--- src/rtl/seg_scan_driver_pkg.sv ---
// Shared constants and types for the seven-segment scan driver.
// Segment patterns are active-low, bit order {g,f,e,d,c,b,a}.
package seg_pkg;

  localparam int NUM_DIGITS = 4;
  localparam logic [6:0] SEG_BLANK = 7'h7F;

  typedef logic [1:0] digit_idx_t;

  // Index 0 is the rightmost (least significant) entry of the concatenation.
  localparam logic [15:0][6:0] SEG_MAP = {
    7'b0001110,  // F
    7'b0000110,  // E
    7'b0100001,  // d
    7'b1000110,  // C
    7'b0000011,  // b
    7'b0001000,  // A
    7'b0010000,  // 9
    7'b0000000,  // 8
    7'b1111000,  // 7
    7'b0000010,  // 6
    7'b0010010,  // 5
    7'b0011001,  // 4
    7'b0110000,  // 3
    7'b0100100,  // 2
    7'b1111001,  // 1
    7'b1000000   // 0
  };

endpackage

--- src/rtl/seg_scan_driver_if.sv ---
// Load handshake between the upstream datapath and the scan driver.
interface seg_scan_driver_if;

  logic        load;
  logic [15:0] value;
  logic [3:0]  dp_in;
  logic        ready;

  modport master (output load, output value, output dp_in, input ready);
  modport slave  (input load, input value, input dp_in, output ready);

endinterface

--- src/rtl/seg_scan_driver_hex7seg.sv ---
// Combinational hex nibble to active-low seven-segment pattern.
module hex7seg
  import seg_pkg::*;
(
  input  logic [3:0] nibble,
  output logic [6:0] pattern
);

  assign pattern = SEG_MAP[nibble];

endmodule

--- src/rtl/seg_scan_driver.sv ---
// Time-multiplexed 4-digit common-anode display driver with tear-free frame commit.
// Optional: define SEG_LZ_BLANK_EN for leading-zero blanking of digits 3..1.
module seg_scan_driver
  import seg_pkg::*;
#(
  parameter int DIV = 100000
) (
  input  logic                clk,
  input  logic                rst_n,
  seg_scan_driver_if.slave    bus,
  output logic [3:0]          an,
  output logic [6:0]          seg,
  output logic                dp,
  output logic                frame_tick
);

  localparam int PCNT_W = (DIV > 1) ? $clog2(DIV) : 1;

  logic [PCNT_W-1:0] pcnt;
  digit_idx_t        idx;
  logic              pending;
  logic [15:0]       shadow_value;
  logic [3:0]        shadow_dp;
  logic [15:0]       disp_value;
  logic [3:0]        disp_dp;

  logic              tick;
  logic              wrap;
  logic [3:0]        nibble;
  logic [6:0]        pattern;
  logic              blank;

  assign tick      = (pcnt == PCNT_W'(DIV - 1));
  assign wrap      = tick && (idx == digit_idx_t'(NUM_DIGITS - 1));
  assign bus.ready = ~pending;
  assign nibble    = disp_value[{idx, 2'b00} +: 4];

  hex7seg u_hex7seg (
    .nibble  (nibble),
    .pattern (pattern)
  );

`ifdef SEG_LZ_BLANK_EN
  // A digit is blank when it and every more-significant nibble are zero.
  always_comb begin
    // NOTE: assigning a default first keeps every path driven, so no latch is inferred.
    blank = 1'b0;
    case (idx)
      2'd3:    blank = (disp_value[15:12] == 4'h0);
      2'd2:    blank = (disp_value[15:8]  == 8'h00);
      2'd1:    blank = (disp_value[15:4]  == 12'h000);
      default: blank = 1'b0;
    endcase
  end
`else
  assign blank = 1'b0;
`endif

  always_ff @(posedge clk or negedge rst_n) begin
    if (!rst_n) begin
      pcnt         <= '0;
      idx          <= '0;
      pending      <= 1'b0;
      // NOTE: shadow and display are small registers that must read as 0 after reset, so they are reset explicitly.
      shadow_value <= '0;
      shadow_dp    <= '0;
      disp_value   <= '0;
      disp_dp      <= '0;
      frame_tick   <= 1'b0;
      an           <= 4'hF;
      seg          <= SEG_BLANK;
      dp           <= 1'b1;
    end else begin
      // NOTE: non-blocking assignments so every register samples pre-edge values.
      pcnt       <= tick ? '0 : pcnt + PCNT_W'(1);
      if (tick) idx <= idx + 2'd1;
      frame_tick <= wrap;

      // Commit has priority; ready is low while pending, so a coincident load is dropped.
      if (wrap && pending) begin
        disp_value <= shadow_value;
        disp_dp    <= shadow_dp;
        pending    <= 1'b0;
      end else if (bus.load && !pending) begin
        shadow_value <= bus.value;
        shadow_dp    <= bus.dp_in;
        pending      <= 1'b1;
      end

      an  <= ~(4'b0001 << idx);
      seg <= blank ? SEG_BLANK : pattern;
      dp  <= ~disp_dp[idx];
    end
  end

endmodule

--- src/flat_wrapper.sv ---
// flat-port wrapper written by rule: the top's interface ports become plain ports
module seg_scan_driver_flat import seg_pkg::*;
#(
  parameter int DIV = 100000
)
  (clk, rst_n, an, seg, dp, frame_tick, bus_load, bus_value, bus_dp_in, bus_ready);
  seg_scan_driver_if bus_i ();
  input  logic clk;
  input  logic rst_n;
  output logic [3:0] an;
  output logic [6:0] seg;
  output logic dp;
  output logic frame_tick;
  input wire logic [$bits(bus_i.load)-1:0] bus_load;
  input wire logic [$bits(bus_i.value)-1:0] bus_value;
  input wire logic [$bits(bus_i.dp_in)-1:0] bus_dp_in;
  output wire logic [$bits(bus_i.ready)-1:0] bus_ready;
  assign bus_i.load = bus_load;
  assign bus_i.value = bus_value;
  assign bus_i.dp_in = bus_dp_in;
  assign bus_ready = bus_i.ready;
  seg_scan_driver #(.DIV(DIV)) u_core (.clk(clk), .rst_n(rst_n), .bus(bus_i), .an(an), .seg(seg), .dp(dp), .frame_tick(frame_tick));
endmodule
--- config.mk ---
export PLATFORM = ihp-sg13g2
export DESIGN_NAME = seg_scan_driver_flat
export DESIGN_NICKNAME = d
export VERILOG_FILES = /design/src/rtl/seg_scan_driver_pkg.sv /design/src/rtl/seg_scan_driver_if.sv /design/src/rtl/seg_scan_driver_hex7seg.sv /design/src/rtl/seg_scan_driver.sv /design/src/flat_wrapper.sv
export SDC_FILE = /design/constraint.sdc
export NUM_CORES = 1
export LEC_CHECK = 0
export ABC_CLOCK_PERIOD_IN_PS = 1300
export BUFFER_PORTS_ARGS = -buffer_cell sg13g2_buf_4
export CORE_MARGIN = 30
export CORE_UTILIZATION = 45
export DETAILED_ROUTE_END_ITERATION = 10
export GPL_ROUTABILITY_DRIVEN = 1
export PLACE_DENSITY = 0.75
export SYNTH_ARGS = -nofsm -noshare
export SYNTH_HDL_FRONTEND = slang
export SYNTH_HIERARCHICAL = 1
export SYNTH_SLANG_ARGS = --single-unit
--- constraint.sdc ---
create_clock -name clk -period 1.3 [get_ports clk]
set_input_delay 0.195 -clock clk [delete_from_list [all_inputs] [get_ports clk]]
set_output_delay 0.195 -clock clk [all_outputs]
set_load 0.1 [all_outputs]
======== Word level (Yosys, flattened, before mapping) ========
Memories as Yosys holds them, arrays and structs flattened. A register that Yosys moved wholly into a read port is not among the register bits.
Index checks and enable logic that the tools add are counted.
W data, S select, Z words.
storage, ports and cells
  memories ................................ 1
  flip-flop bits (word level) ............. 66
  ROM bits ................................ 112
memory list
  name              depth  bits a word  read ports  clocked after Yosys merged registers in  write ports  line                          text
  (name not given)  16     7            1           1                                        0            seg_scan_driver_hex7seg.sv:9  assign pattern = SEG_MAP[nibble];
cells by class
  $lt $le $gt $ge ......................... 1
  multiplexer cells ....................... 5
  equal/unequal tests ..................... 2
  $add $sub $neg .......................... 2
  shifts and indexed selects .............. 2
  bitwise logic cells ..................... 4
  reductions and logical operators ........ 7
operators by type and width
  kind                     count
  $add A17 B1 Y17 const B  1
  $eq A17 B17 Y1 const B   1
  $mux W17                 1
  $shiftx A16 B5 Y4        1
  $not A4 Y4               1
  $shl A1 B2 Y4 const A    1
  $logic_and A1 B1 Y1      3
  $lt A2 B3 Y1 const B     1
  $mux W1                  3
  $not A1 Y1               3
  $add A2 B1 Y2 const B    1
  $bmux W1 S2              1
  $eq A2 B2 Y1 const B     1
  $logic_not A1 Y1         2
  $reduce_and A2 Y1        1
  $reduce_bool A2 Y1       1

======== Longest topological paths before layout ========
Gate-level depths: netlist of the first run.
  depth after elaboration ................. 5
  depth in mapped cells ................... 7
  depth with buffers taken out ............ 5

======== By module ========
Netlist of the first run, hierarchy kept.
by module, submodules not included
  module           cells an instance  area an instance (um2)  times used
  seg_scan_driver  216                5506.7                  1
  hex7seg          39                 442.6                   1

======== Worst setup path after synthesis of the first run ========
OpenSTA, ideal clock, no wires.
  path kind ............................... register to register
  start ................................... register u_core.pcnt[5]
  end ..................................... register u_core.disp_dp[0]
  path slack .............................. 61 ps
  setup time .............................. 122 ps
  arrival ................................. 1117 ps
  period minus slack after synthesis ...... 1239 ps
  data required time ...................... 1178 ps
  cell stages (with the launch flop) ...... 7
  path through ............................ dfrbpq_1 -> or4_1 -> nor4_2 -> and4_1 -> buf_8 -> buf_16 -> mux2_1
between the ends
  longest elaborated chain between the ends .. 3
RTL lines
  what                      line                   text
  start: declaration        seg_scan_driver.sv:19  logic [PCNT_W-1:0] pcnt;
  start signal: assignment  seg_scan_driver.sv:75  pcnt <= tick ? '0 : pcnt + PCNT_W'(1);
  $eq A17 B17 Y1            seg_scan_driver.sv:33  assign tick = (pcnt == PCNT_W'(DIV - 1));
  $logic_and A1 B1 Y1       seg_scan_driver.sv:34  assign wrap = tick && (idx == digit_idx_t'(NUM_DIGITS - 1));
  $logic_and A1 B1 Y1       seg_scan_driver.sv:80  if (wrap && pending) begin
  end signal: assignment    seg_scan_driver.sv:82  disp_dp <= shadow_dp;
  end: declaration          seg_scan_driver.sv:25  logic [3:0] disp_dp;
Every way passes these cells.
A chain may end at the register's enable or synchronous reset.

======== Final worst setup path of the first run ========
  start ................................... register u_core.pcnt[5]
  end ..................................... register u_core.disp_dp[1]
Same word-level chain as after synthesis.

==> impl_results.md, run 1 <==
- H-tree levels: 4
- Drt drc: 0
- Slowest stage delay, CP: ~0.27 ns
- Failing checks: fanout limit
- Mapped Area: approximately 6000 µm²
- CP Buf/Inv Count: 1
- Antenna cells: 0
- Min Tclk post-route: 1.238 ns
- First-pass GRT wire length: roughly 13,000 µm
- CP Max Fanout: 5
- Num CTS Buffers: 17
- Drt via density: 5.611
- Top FF cell, synth: dfrbpq_1
- Vias in the first global route: 2,078
- Post-CTS Hold Fix Bufs: 0
- # Taps: 0
- Type of the worst setup path: reg -> reg
- Post-layout util: between 50% and 60%
- Remaining Overflow, GRT: 0
- Final HPWL from detailed placement: between 6000 and 7000 µm
- Worst skew pair latency: between 0.3 and 0.4 ns
- Critical path launch point type: flop
- Clock buffer depth: 2
- Post-Place Cell Area: between 6000 and 7000 µm²
- Area contributors post-synth: dfrbpq_1 60%, mux2_1 12%, mux4_1 3.2%, xnor2_1 2.9%, inv_1 2.6%
- Max-cap violations: 0
- Clk_skew: ~0.0023 ns
- Rel. slew slack: 90.79%
- Finished layout cell area: just under 7000 µm²
- Crit path DAT: 1.45 ns
- Simple-gate area share of the yosys netlist: 10.43%
- Total vias in the final route: 1,919
- Min-delay worst type: in -> reg
- Fin nets: 360
- Main combinational cell family by area after synthesis: multiplexers
- Max Transition Viols Final: 0
- Pin count of the biggest net entering global routing: 17
- Hold Fails Final Rpt: 0
- Top Family by Delay on Critical Path: simple AND/OR/NAND/NOR gates
- YS warnings: 5
- Row cnt: 30
- Synth Register Bits: 73
- Die Wd: between 150 and 200 µm
- Clk sink count: 73
- Die area: roughly 31,000 µm²
- Reg clk slew, reported paths: about 0.03 ns
- Worst Tran Pin Value: between 0.2 and 0.25 ns
- Antenna violations before repair: 0
- Layout cell share with drive strength beyond 1: 20.18%
- Hold path startpoint: bus_value[7]
- Outcome: finished, violations left
- Fin crit share: 95.20%
- CTS tree: built
- Crit path cell chain: or4_1 > nor4_2 > and4_2 > buf_1 > mux2_1
- Slowest-stage cell, CP: and4_2
- All-Layer GR Usage: 3.940%
- Post-Synthesis Cells: approximately 260
- Complex-gate fraction of the synthesized area: under 10%
- Pwr dens: approximately 670 nW/µm²
- Root buf cell: buf_4
- CP endpoint kind: flop
- Worst IR Drop VDD: around 5.7 mV
- Cell variety after synth: 32
- Launch point of the critical path: u_core/pcnt[5]
- Die Ht: about 170 µm
- Routed wire length: 8281 µm
- PortBufs: 36
- Pleak: about 0.43 µW
- Post-synthesis mux area share: roughly 15%
- Post-synthesis xor/xnor area fraction: approximately 3.7%
- Critical R2R Launch: u_core/pcnt[5]
- Antenna viol nets, final: 0
- Mean post-synth cell area: between 20 and 25 µm²
- DR iter-0 viols: about 120
- Synth top area share: 60.11%
- Mapped Nets: 278
- DR pass1 iterations: 4
- Final setup violation count: 0
- Seq/Total Area, Yosys: between 60 and 70%
- Max Freq: ~0.8 GHz
- Core region area: ~13,000 µm²
- Wire per inst: between 20 and 25 µm
- GP Congestion: ~0.5
- Layout Area Growth over Synthesis: 16.56%
- Synth area leader: dfrbpq_1
- Initial Util: ~46%
- IO Count: 37
- Crit path required time: about 1.5 ns
- Max-fanout violation count: 1
## timing repair
action | CTS | global route
setup buffers | 2 | 2
pin swaps | 0 | 3
gates resized for setup | 2 | 1
endpoints found under the setup margin | 19 | 19
## path summary, 6_finish.rpt
check | cells after the start | end | slack [ns]
worst min register to register | 1 | u_core/pcnt[3] | 0.29
worst max-delay path | 5 | u_core/disp_dp[1] | 0.06
min in group asynchronous | 1 | u_core/shadow_dp[1] | 0.06
max in group asynchronous | 3 | u_core/pcnt[8] | 0.79
worst max register to register | 5 | u_core/disp_dp[1] | 0.06
worst min-delay path | 2 | u_core/shadow_value[7] | 0.05
## placed cells by master (no fill, tap or decap), types with 2 or more instances in the layout
master    count
a21oi_1       6
a22oi_1       2
and2_1        5
buf_1        31
buf_2         7
buf_4        37
buf_8        18
dfrbpq_1     72
inv_1        35
mux2_1       39
mux4_1        5
nand2_1       8
nand2b_1      4
nand3_1       9
nand4_1       4
nor2_1       11
nor2b_1       6
nor3_1        5
o21ai_1       6
or2_1         2
or4_1         4
xnor2_1      12
xor2_1        3
## power by group
part / total, µW / internal [µW] / switching [µW]
clock: 1520 / 942 / 572
combinational: 87.8 / 51.0 / 36.8
sequential: 3030 / 3020 / 9.92
total: 4630 / 4010 / 619
## registers in the layout (all words and copies together), names as in the netlist
register / cells
u_core/an: 4
u_core/disp_dp: 4
u_core/disp_value: 16
u_core/dp: 1
u_core/frame_tick: 1
u_core/idx: 2
u_core/pcnt: 17
u_core/pending: 1
u_core/seg: 7
u_core/shadow_dp: 4
u_core/shadow_value: 16
## cells by family after synthesis
group           after synthesis
flops                        73
simple gates                 65
mux                          45
buf+inv                      41
compound gates               16
xor+xnor                     15
## Yosys cell counts (2+ instances only)
cell type and instances:
xnor2_1 12, inv_1 28, a22oi_1 2, or2_1 2, o21ai_1 6, or4_1 4, xor2_1 3, nor2b_1 6
mux2_1 39, mux4_1 5, nand2_1 8, nand2b_1 4, nand3_1 9, buf_16 3, buf_1 4, nor2_1 11
nor3_1 5, dfrbpq_1 73, buf_8 6, nand4_1 4, a21oi_1 6, and2_1 5
## area by class of cell
class	instances	area (µm²)
clock buffer	17	391.9
clock inverter	7	38.10
fill	671	6075
inverter	28	152.4
multi-input combinational	141	1916
sequential	73	3578
timing repair buffer	76	858.2
## metal layers
metal	track usage [%]	wire, µm	up-vias
Metal1	-	-	1097
Metal2	9.864	4490	791
Metal3	6.281	3657	31
Metal4	0	133	0
Metal5	0	0	-
## metrics by stage
step | hold slack [ns] | power, µW | setup WS, ns | instances | TNS, ns
finish | 0.05112 | 4630 | 0.06236 | 342 | 0
global route | 0.01932 | 4761 | -0.01558 | 342 | -0.01558
CTS | 0.03387 | 4670 | 0.03074 | 340 | 0
detailed placement | 0.2801 | 3146 | -0.01328 | 314 | -0.05408
global placement | 0.2713 | 3144 | 0.02087 | 314 | 0
floorplan | 0.2606 | 3070 | 0.06126 | 255 | 0
Note: power is estimated with default switching activity, not from simulation.
==> run 2: changes to the inputs <==
==> constraint.sdc (replaced) <==
create_clock -name clk -period 1.3 [get_ports clk]
set_input_delay 0.26 -clock clk [delete_from_list [all_inputs] [get_ports clk]]
set_output_delay 0.26 -clock clk [all_outputs]
set_load 0.1 [all_outputs]
==> run 2 against run 1 <==
Net effect:
- critical path type unchanged
- core utilization shrank 0.25 points
- the flow still finishes with violations (fanout limit)
- sequential share of layout area grew 0.24 points
- clock power is essentially flat
- highest routed layer unchanged
- critical endpoint is now u_core/disp_value[7]
==> impl_results.md, run 2 (synthesis results as in run 1) <==
- Outcome: finished, violations left
- Failing checks: fanout limit
- Total vias in the final route: between 1,500 and 2,000
- Rel. slew slack: between 90% and 100%
- CTS tree: built
- Pin count of the biggest net entering global routing: 17
- Setup ws final: 0.07833 ns
- Clk network pwr share: between 30% and 40%
- Layout Area Growth over Synthesis: 16.01%
- Worst IR Drop VDD: ~7.4 mV
- Num CTS Buffers: 17
- Worst skew pair latency: ~0.33 ns
- Post-CTS Hold Fix Bufs: 0
- Max Transition Viols Final: 0
- Post-Place Cell Area: around 6400 µm²
- Fin nets: about 360
- Max reg flops: 17
- CP Max Fanout: 8
- Pwr dens: ~670 nW/µm²
- Hold path startpoint: bus_value[9]
- Pleak: about 0.43 µW
- Setup TNS: 0 ns
- Vias in the first global route: 2,106
- Antenna violations before repair: 0
- Drt drc: 0
- Type of the worst setup path: reg -> reg
- DR iter-0 viols: 80
- R2r setup slk: 0.08 ns
- DR pass1 iterations: 4
- Routed wire length: between 8000 and 9000 µm
- Clock buffer depth: 2
- Critical R2R Launch: u_core/pcnt[13]
- Worst R2R End: u_core/disp_value[7]
- Worst Tran Pin Value: roughly 0.23 ns
- RSZ-0062 raised after global routing: no
- Wire per inst: about 25 µm
- Layout cell share with drive strength beyond 1: 20.65%
- Die Ht: about 170 µm
- All-Layer GR Usage: 4.054%
- Min-delay worst type: in -> reg
- PortBufs: 36
- NetSw: about 600 µW
- Remaining Overflow, GRT: 0
- # Taps: 0
- Finished layout cell area: between 6000 and 7000 µm²
- Die area: between 30,000 and 40,000 µm²
- Fin crit share: a little over nine tenths
- Root buf cell: buf_4
- Reg clk slew, reported paths: 0.03 ns
- Largest registers: u_core/pcnt: 17 flops, u_core/disp_value: 16 flops, u_core/shadow_value: 16 flops
- Hold Path Stages: 2
- Row cnt: 30
- Seq pwr share: about two thirds
- Drt via density: 5.761
- Antenna viol nets, final: 0
- Initial Util: about 46%
- Final HPWL from detailed placement: 6660 µm
- First-pass GRT wire length: about 14,000 µm
- Metal2 wire length: about 4700 µm
- IO Count: 37
- DR WL Metal4: 75 µm
- Leading cell types in the layout, fill and taps excluded: 72 x dfrbpq_1, 39 x buf_4, 39 x mux2_1
- Die Wd: roughly 170 µm
- Most common cell after layout, fill and taps aside: dfrbpq_1
- Hold Fails Final Rpt: 0
- Internal Pwr Total: 4011 µW
- Min Tclk post-route: 1.222 ns
- Worst reg2reg path depth: 5
- Max-fanout violation count: 1
- Clk sink count: 73
- CP endpoint kind: flop
- Core region area: 13,010 µm²
- Max-cap violations: 0
- H-tree levels: 4
- Critical path launch point type: flop
- Antenna cells: 0
- Crit path DAT: between 1 and 1.5 ns
- Switching share of power: 13.35%
- GP Congestion: ~0.5
- Crit path required time: 1.51 ns
- Clk_skew: 0.003280 ns
- Combinational fraction of design power: 1.9%
- Hold EP: u_core/shadow_value[9]
- Top reg by flops: u_core/pcnt
- Final setup violation count: 0
- Routed wl Metal3: 3806 µm
- Max Freq: between 0.8 and 0.9 GHz
- Pre-CTS setup slack: around 0.014 ns
-- run 2: changes by cell type in the layout (fill, tap and decap cells not counted) --
| cell | delta |
|---|---|
| buf_8 | -2 |
| nor3_2 | +1 |
| buf_4 | +2 |
| buf_1 | -3 |
| nor3_1 | -1 |
-- run 2: stage by stage --
stage	util, %	instances	hold WS, ns	power, µW
final	53.05	339	0.1201	4629
after global routing	53.05	339	0.08366	4773
after CTS	52.82	338	0.1046	4665
after detailed placement	49.50	314	0.2851	3147
after global placement	49.50	314	0.2706	3145
after floorplan	-	255	0.2606	3070
-- run 2: worst max-delay path: stages, from the launching register on --
cell      delay [ns]
dfrbpq_1        0.19
or4_1           0.20
nor4_2          0.16
and4_2          0.24
buf_4           0.15
mux2_1          0.17
-- run 2: power by group through the flow --
stage               registers, µW  logic, µW  clock network [µW]
floorplan                    3050       15.5                   0
global placement             3060       88.3                   0
detailed placement           3060       90.5                   0
CTS                          3030       90.7                1550
global route                 3030       97.1                1650
finish                       3030       89.4                1510
-- run 2: how the worst max path moves through the flow --
stage | startpoint | to | slack [ns] | depth (start not counted)
after detailed placement | u_core/pcnt[13] | u_core/disp_dp[0] | 0.01 | 5
final | u_core/pcnt[13] | u_core/disp_value[7] | 0.08 | 5
after global placement | u_core/pcnt[13] | u_core/disp_value[13] | 0.05 | 5
after CTS | u_core/idx[1] | u_core/seg[6] | 0.006 | 6
after global routing | u_core/pcnt[14] | u_core/disp_value[7] | 0.001 | 5
after floorplan | u_core/pcnt[5] | u_core/disp_dp[0] | 0.06 | 6
-- run 2: layer usage --
layer	global-route usage, %	part of all wire [%]
Metal2	10.01	55
Metal3	6.574	44
Metal4	0	0.87
Metal5	0	0
-- run 2: timing repair --
action	CTS	global route
setup buffers	0	1
gates resized for setup	1	6
pin swaps	0	3
setup endpoints to repair	1	28
-- run 2: cell type report --
| cell class | count | area (µm²) |
|---|---|---|
| fill | 679 | 6107 |
| sequential | 73 | 3578 |
| multi-input combinational | 141 | 1923 |
| timing repair buffer | 73 | 818.3 |
| clock buffer | 17 | 391.9 |
| inverter | 28 | 152.4 |
| clock inverter | 7 | 38.10 |
==> run 3: changes to the inputs <==
ABC_AREA = 1   (was not set)
PLACE_DENSITY = 0.76   (was 0.75)
==> run 3 against run 2 <==
Net effect:
- the flow still finishes with violations (fanout limit)
- fmax shrank 4.4%
- via count grew 20%
- design area grew 6.4%
- worst hold slack lost 0.016 ns
- final cell count grew 22%
- critical path type unchanged
- largest power group unchanged
- highest routed layer is now Metal5
==> impl_results.md, run 3 <==
- Routed wire length: around 9500 µm
- Area contributors post-synth: dfrbpq_1 62%, mux2_1 9.5%, inv_1 4.6%, nand2_1 4.4%, xnor2_1 2.0%
- Max reg flops: 17
- Clk_skew: 0.004734 ns
- Synth Register Bits: 73
- Seq/Total Area, Yosys: around 62%
- Antenna cells: 0
- Antenna viol nets, final: 0
- Num CTS Buffers: 17
- Post-CTS Hold Fix Bufs: 0
- Post-layout util: approximately three fifths
- Total vias in the final route: about 2,300
- Final HPWL from detailed placement: ~6900 µm
- Root buf cell: buf_4
- Initial Util: 46.54%
- Reg clk slew, reported paths: around 0.030 ns
- Wire per inst: 23.04 µm
- Commonest cells in the netlist: 73 x dfrbpq_1, 48 x inv_1, 35 x nand2_1, 30 x mux2_1, 14 x nor2_1
- Top Family by Delay on Critical Path: simple AND/OR/NAND/NOR gates
- Fin crit share: between 90% and 100%
- Hold Fails Final Rpt: 0
- Max Transition Viols Final: 0
- Drt via density: ~5.7
- Rel. slew slack: 90.83%
- DR pass1 iterations: 4
- Pin count of the biggest net entering global routing: 17
- Clock buffer depth: 2
- DR WL Metal4: around 280 µm
- Slowest-stage cell, CP: dfrbpq_2
- Crit path DAT: approximately 1.5 ns
- Mean post-synth cell area: approximately 19 µm²
- Critical path launch point type: flop
- Max Freq: between 0.7 and 0.8 GHz
- Worst skew pair latency: about 0.33 ns
- Most common cell after layout, fill and taps aside: dfrbpq_1
- Crit path required time: 1.51 ns
- Pwr Total: around 4700 µW
- DR iter-0 viols: 84
- Die Ht: ~170 µm
- Critical R2R Launch: u_core/pcnt[1]
- Mapped Nets: approximately 320
- Max-fanout violation count: 1
- Worst path most repeated cell: nor3_2
- All-Layer GR Usage: 4.332%
- Top FF cell, synth: dfrbpq_1
- Type of the worst setup path: reg -> reg
- Vias in the first global route: between 2,000 and 2,500
- Worst IR Drop VDD: around 10 mV
- Filler cells: approximately 620
- H-tree levels: 4
- Remaining Overflow, GRT: 0
- Synth top area share: ~62%
- Pleak: around 0.36 µW
- Min Tclk post-route: roughly 1.3 ns
- Largest registers: u_core/pcnt: 17 flops, u_core/disp_value: 16 flops, u_core/shadow_value: 16 flops
- Layout cell share with drive strength beyond 1: roughly 25%
- Die Wd: roughly 170 µm
- CTS tree: built
- Cell variety after synth: 23
- CP endpoint kind: flop
- Outcome: finished, violations left
- Launch point of the critical path: u_core/pcnt[1]
- Worst Tran Pin Value: 0.2300 ns
- Max-cap violations: 0
- Clk sink count: between 70 and 80
- GP Congestion: 0.5108
- Core region area: about 12,000 µm²
- Drt drc: 0
- YS warnings: 5
- Fin nets: roughly 430
- Post-Synthesis Cells: ~300
- PortBufs: 36
- Routed wl Metal3: ~4300 µm
- Slowest stage delay, CP: roughly 0.19 ns
- Min-delay worst type: in -> reg
- IO Count: 37
- Synth area leader: dfrbpq_1
- Final setup violation count: 0
- CP Buf/Inv Count: 0
- Hold path startpoint: bus_load
- Crit path cell chain: nand2_2 > nor3_2 > nand4_1 > nor3_2 > nand4_1 > nor3_2 > nand3_1 > nand2_1 > nor2b_2
- # Taps: 0
- CP Max Fanout: 4
- Top reg by flops: u_core/pcnt
- Antenna violations before repair: 0
- Top-count cell post-synth: dfrbpq_1
- Failing checks: fanout limit
- RSZ-0062 raised after global routing: yes
- Metal2 wire length: 4972 µm
- First-pass GRT wire length: approximately 15,000 µm
- Mapped Area: 5730 µm²
- Leading cell types in the layout, fill and taps excluded: 63 x dfrbpq_1, 51 x buf_1, 48 x inv_1
- Die area: between 20,000 and 30,000 µm²
- Row cnt: 29
- Layout Area Growth over Synthesis: 28.12%
- Pwr dens: roughly 640 nW/µm²
## run 3: cell types whose count changed after synthesis, moves of 4 or more
cell,before,now
nand2_1,8,35
xnor2_1,12,8
mux2_1,39,30
or4_1,4,0
inv_1,28,48
nand2_2,0,5
a21oi_1,6,12
a22oi_1,2,8
and2_1,5,0
mux4_1,5,0
nand4_1,4,10
buf_8,6,0
## run 3: repair_timing
| action | 4_1_cts | 5_1_grt |
|---|---|---|
| pin swaps | 2 | 8 |
| endpoints found under the setup margin | 11 | 30 |
| resized for setup | 2 | 29 |
| setup buffers | 4 | 16 |
## run 3: kinds of logic after synthesis
kind of cell    count (synthesis)  synth area share [%]
compound gates                 29                 4.840
xor+xnor                        9                 2.280
buf+inv                        56                 5.637
flops                          73                 62.42
mux                            30                 9.500
simple gates                   98                 15.33
## run 3: area by class of cell
| type | count | area, µm² | share of cell area (%) |
|---|---|---|---|
| Clock buffer | 17 | 391.9 | 5.339 |
| Multi-Input combinational cell | 166 | 1858 | 25.31 |
| Timing Repair Buffer | 100 | 1152 | 15.69 |
| Clock inverter | 7 | 38.10 | 0.5190 |
| Sequential cell | 73 | 3594 | 48.96 |
| Inverter | 51 | 306.6 | 4.177 |
## run 3: worst paths after layout
check                             endpoint  slack, ns  cells past startpoint
setup reg to reg           u_core/pcnt[16]       0.02                      9
max in group asynchronous   u_core/pending       0.80                      3
hold reg to reg             u_core/pcnt[8]       0.29                      1
min in group asynchronous   u_core/pcnt[5]       0.14                      1
setup / recovery           u_core/pcnt[16]       0.02                      9
hold / removal              u_core/pending       0.10                      3
## run 3: worst register-to-register path: stages (launching register included)
cell      delay, ns
dfrbpq_2       0.19
nand2_2        0.06
nor3_2         0.08
nand4_1        0.15
nor3_2         0.12
nand4_1        0.16
nor3_2         0.14
nand3_1        0.12
nand2_1        0.05
nor2b_2        0.09
## run 3: routing by layer
| layer | global-route usage, % | up-vias | share of wire, % |
|---|---|---|---|
| Metal5 | 0 | - | 0.35 |
| Metal4 | 0 | 2 | 2.9 |
| Metal3 | 7.140 | 59 | 45 |
| Metal2 | 10.55 | 1011 | 52 |
| Metal1 | - | 1268 | - |
## run 3: per-stage QoR
step	cells	instance area (µm²)	TNS, ns	setup WS (ns)	hold WS [ns]
floorplan	295	5735	-0.2079	-0.1303	0.2445
global placement	372	6617	0	0.002291	0.2703
detailed placement	372	6617	-0.05839	-0.04507	0.2732
CTS	400	7096	0	0.001117	0.09223
global route	414	7341	-1.193	-0.07576	0.07633
finish	414	7341	0	0.02226	0.1043
## run 3: power breakdown
part / internal, µW / total, µW / switching [µW]
Sequential: 3040 / 3060 / 15.1
Combinational: 59.2 / 103 / 43.4
Clock: 942 / 1520 / 582
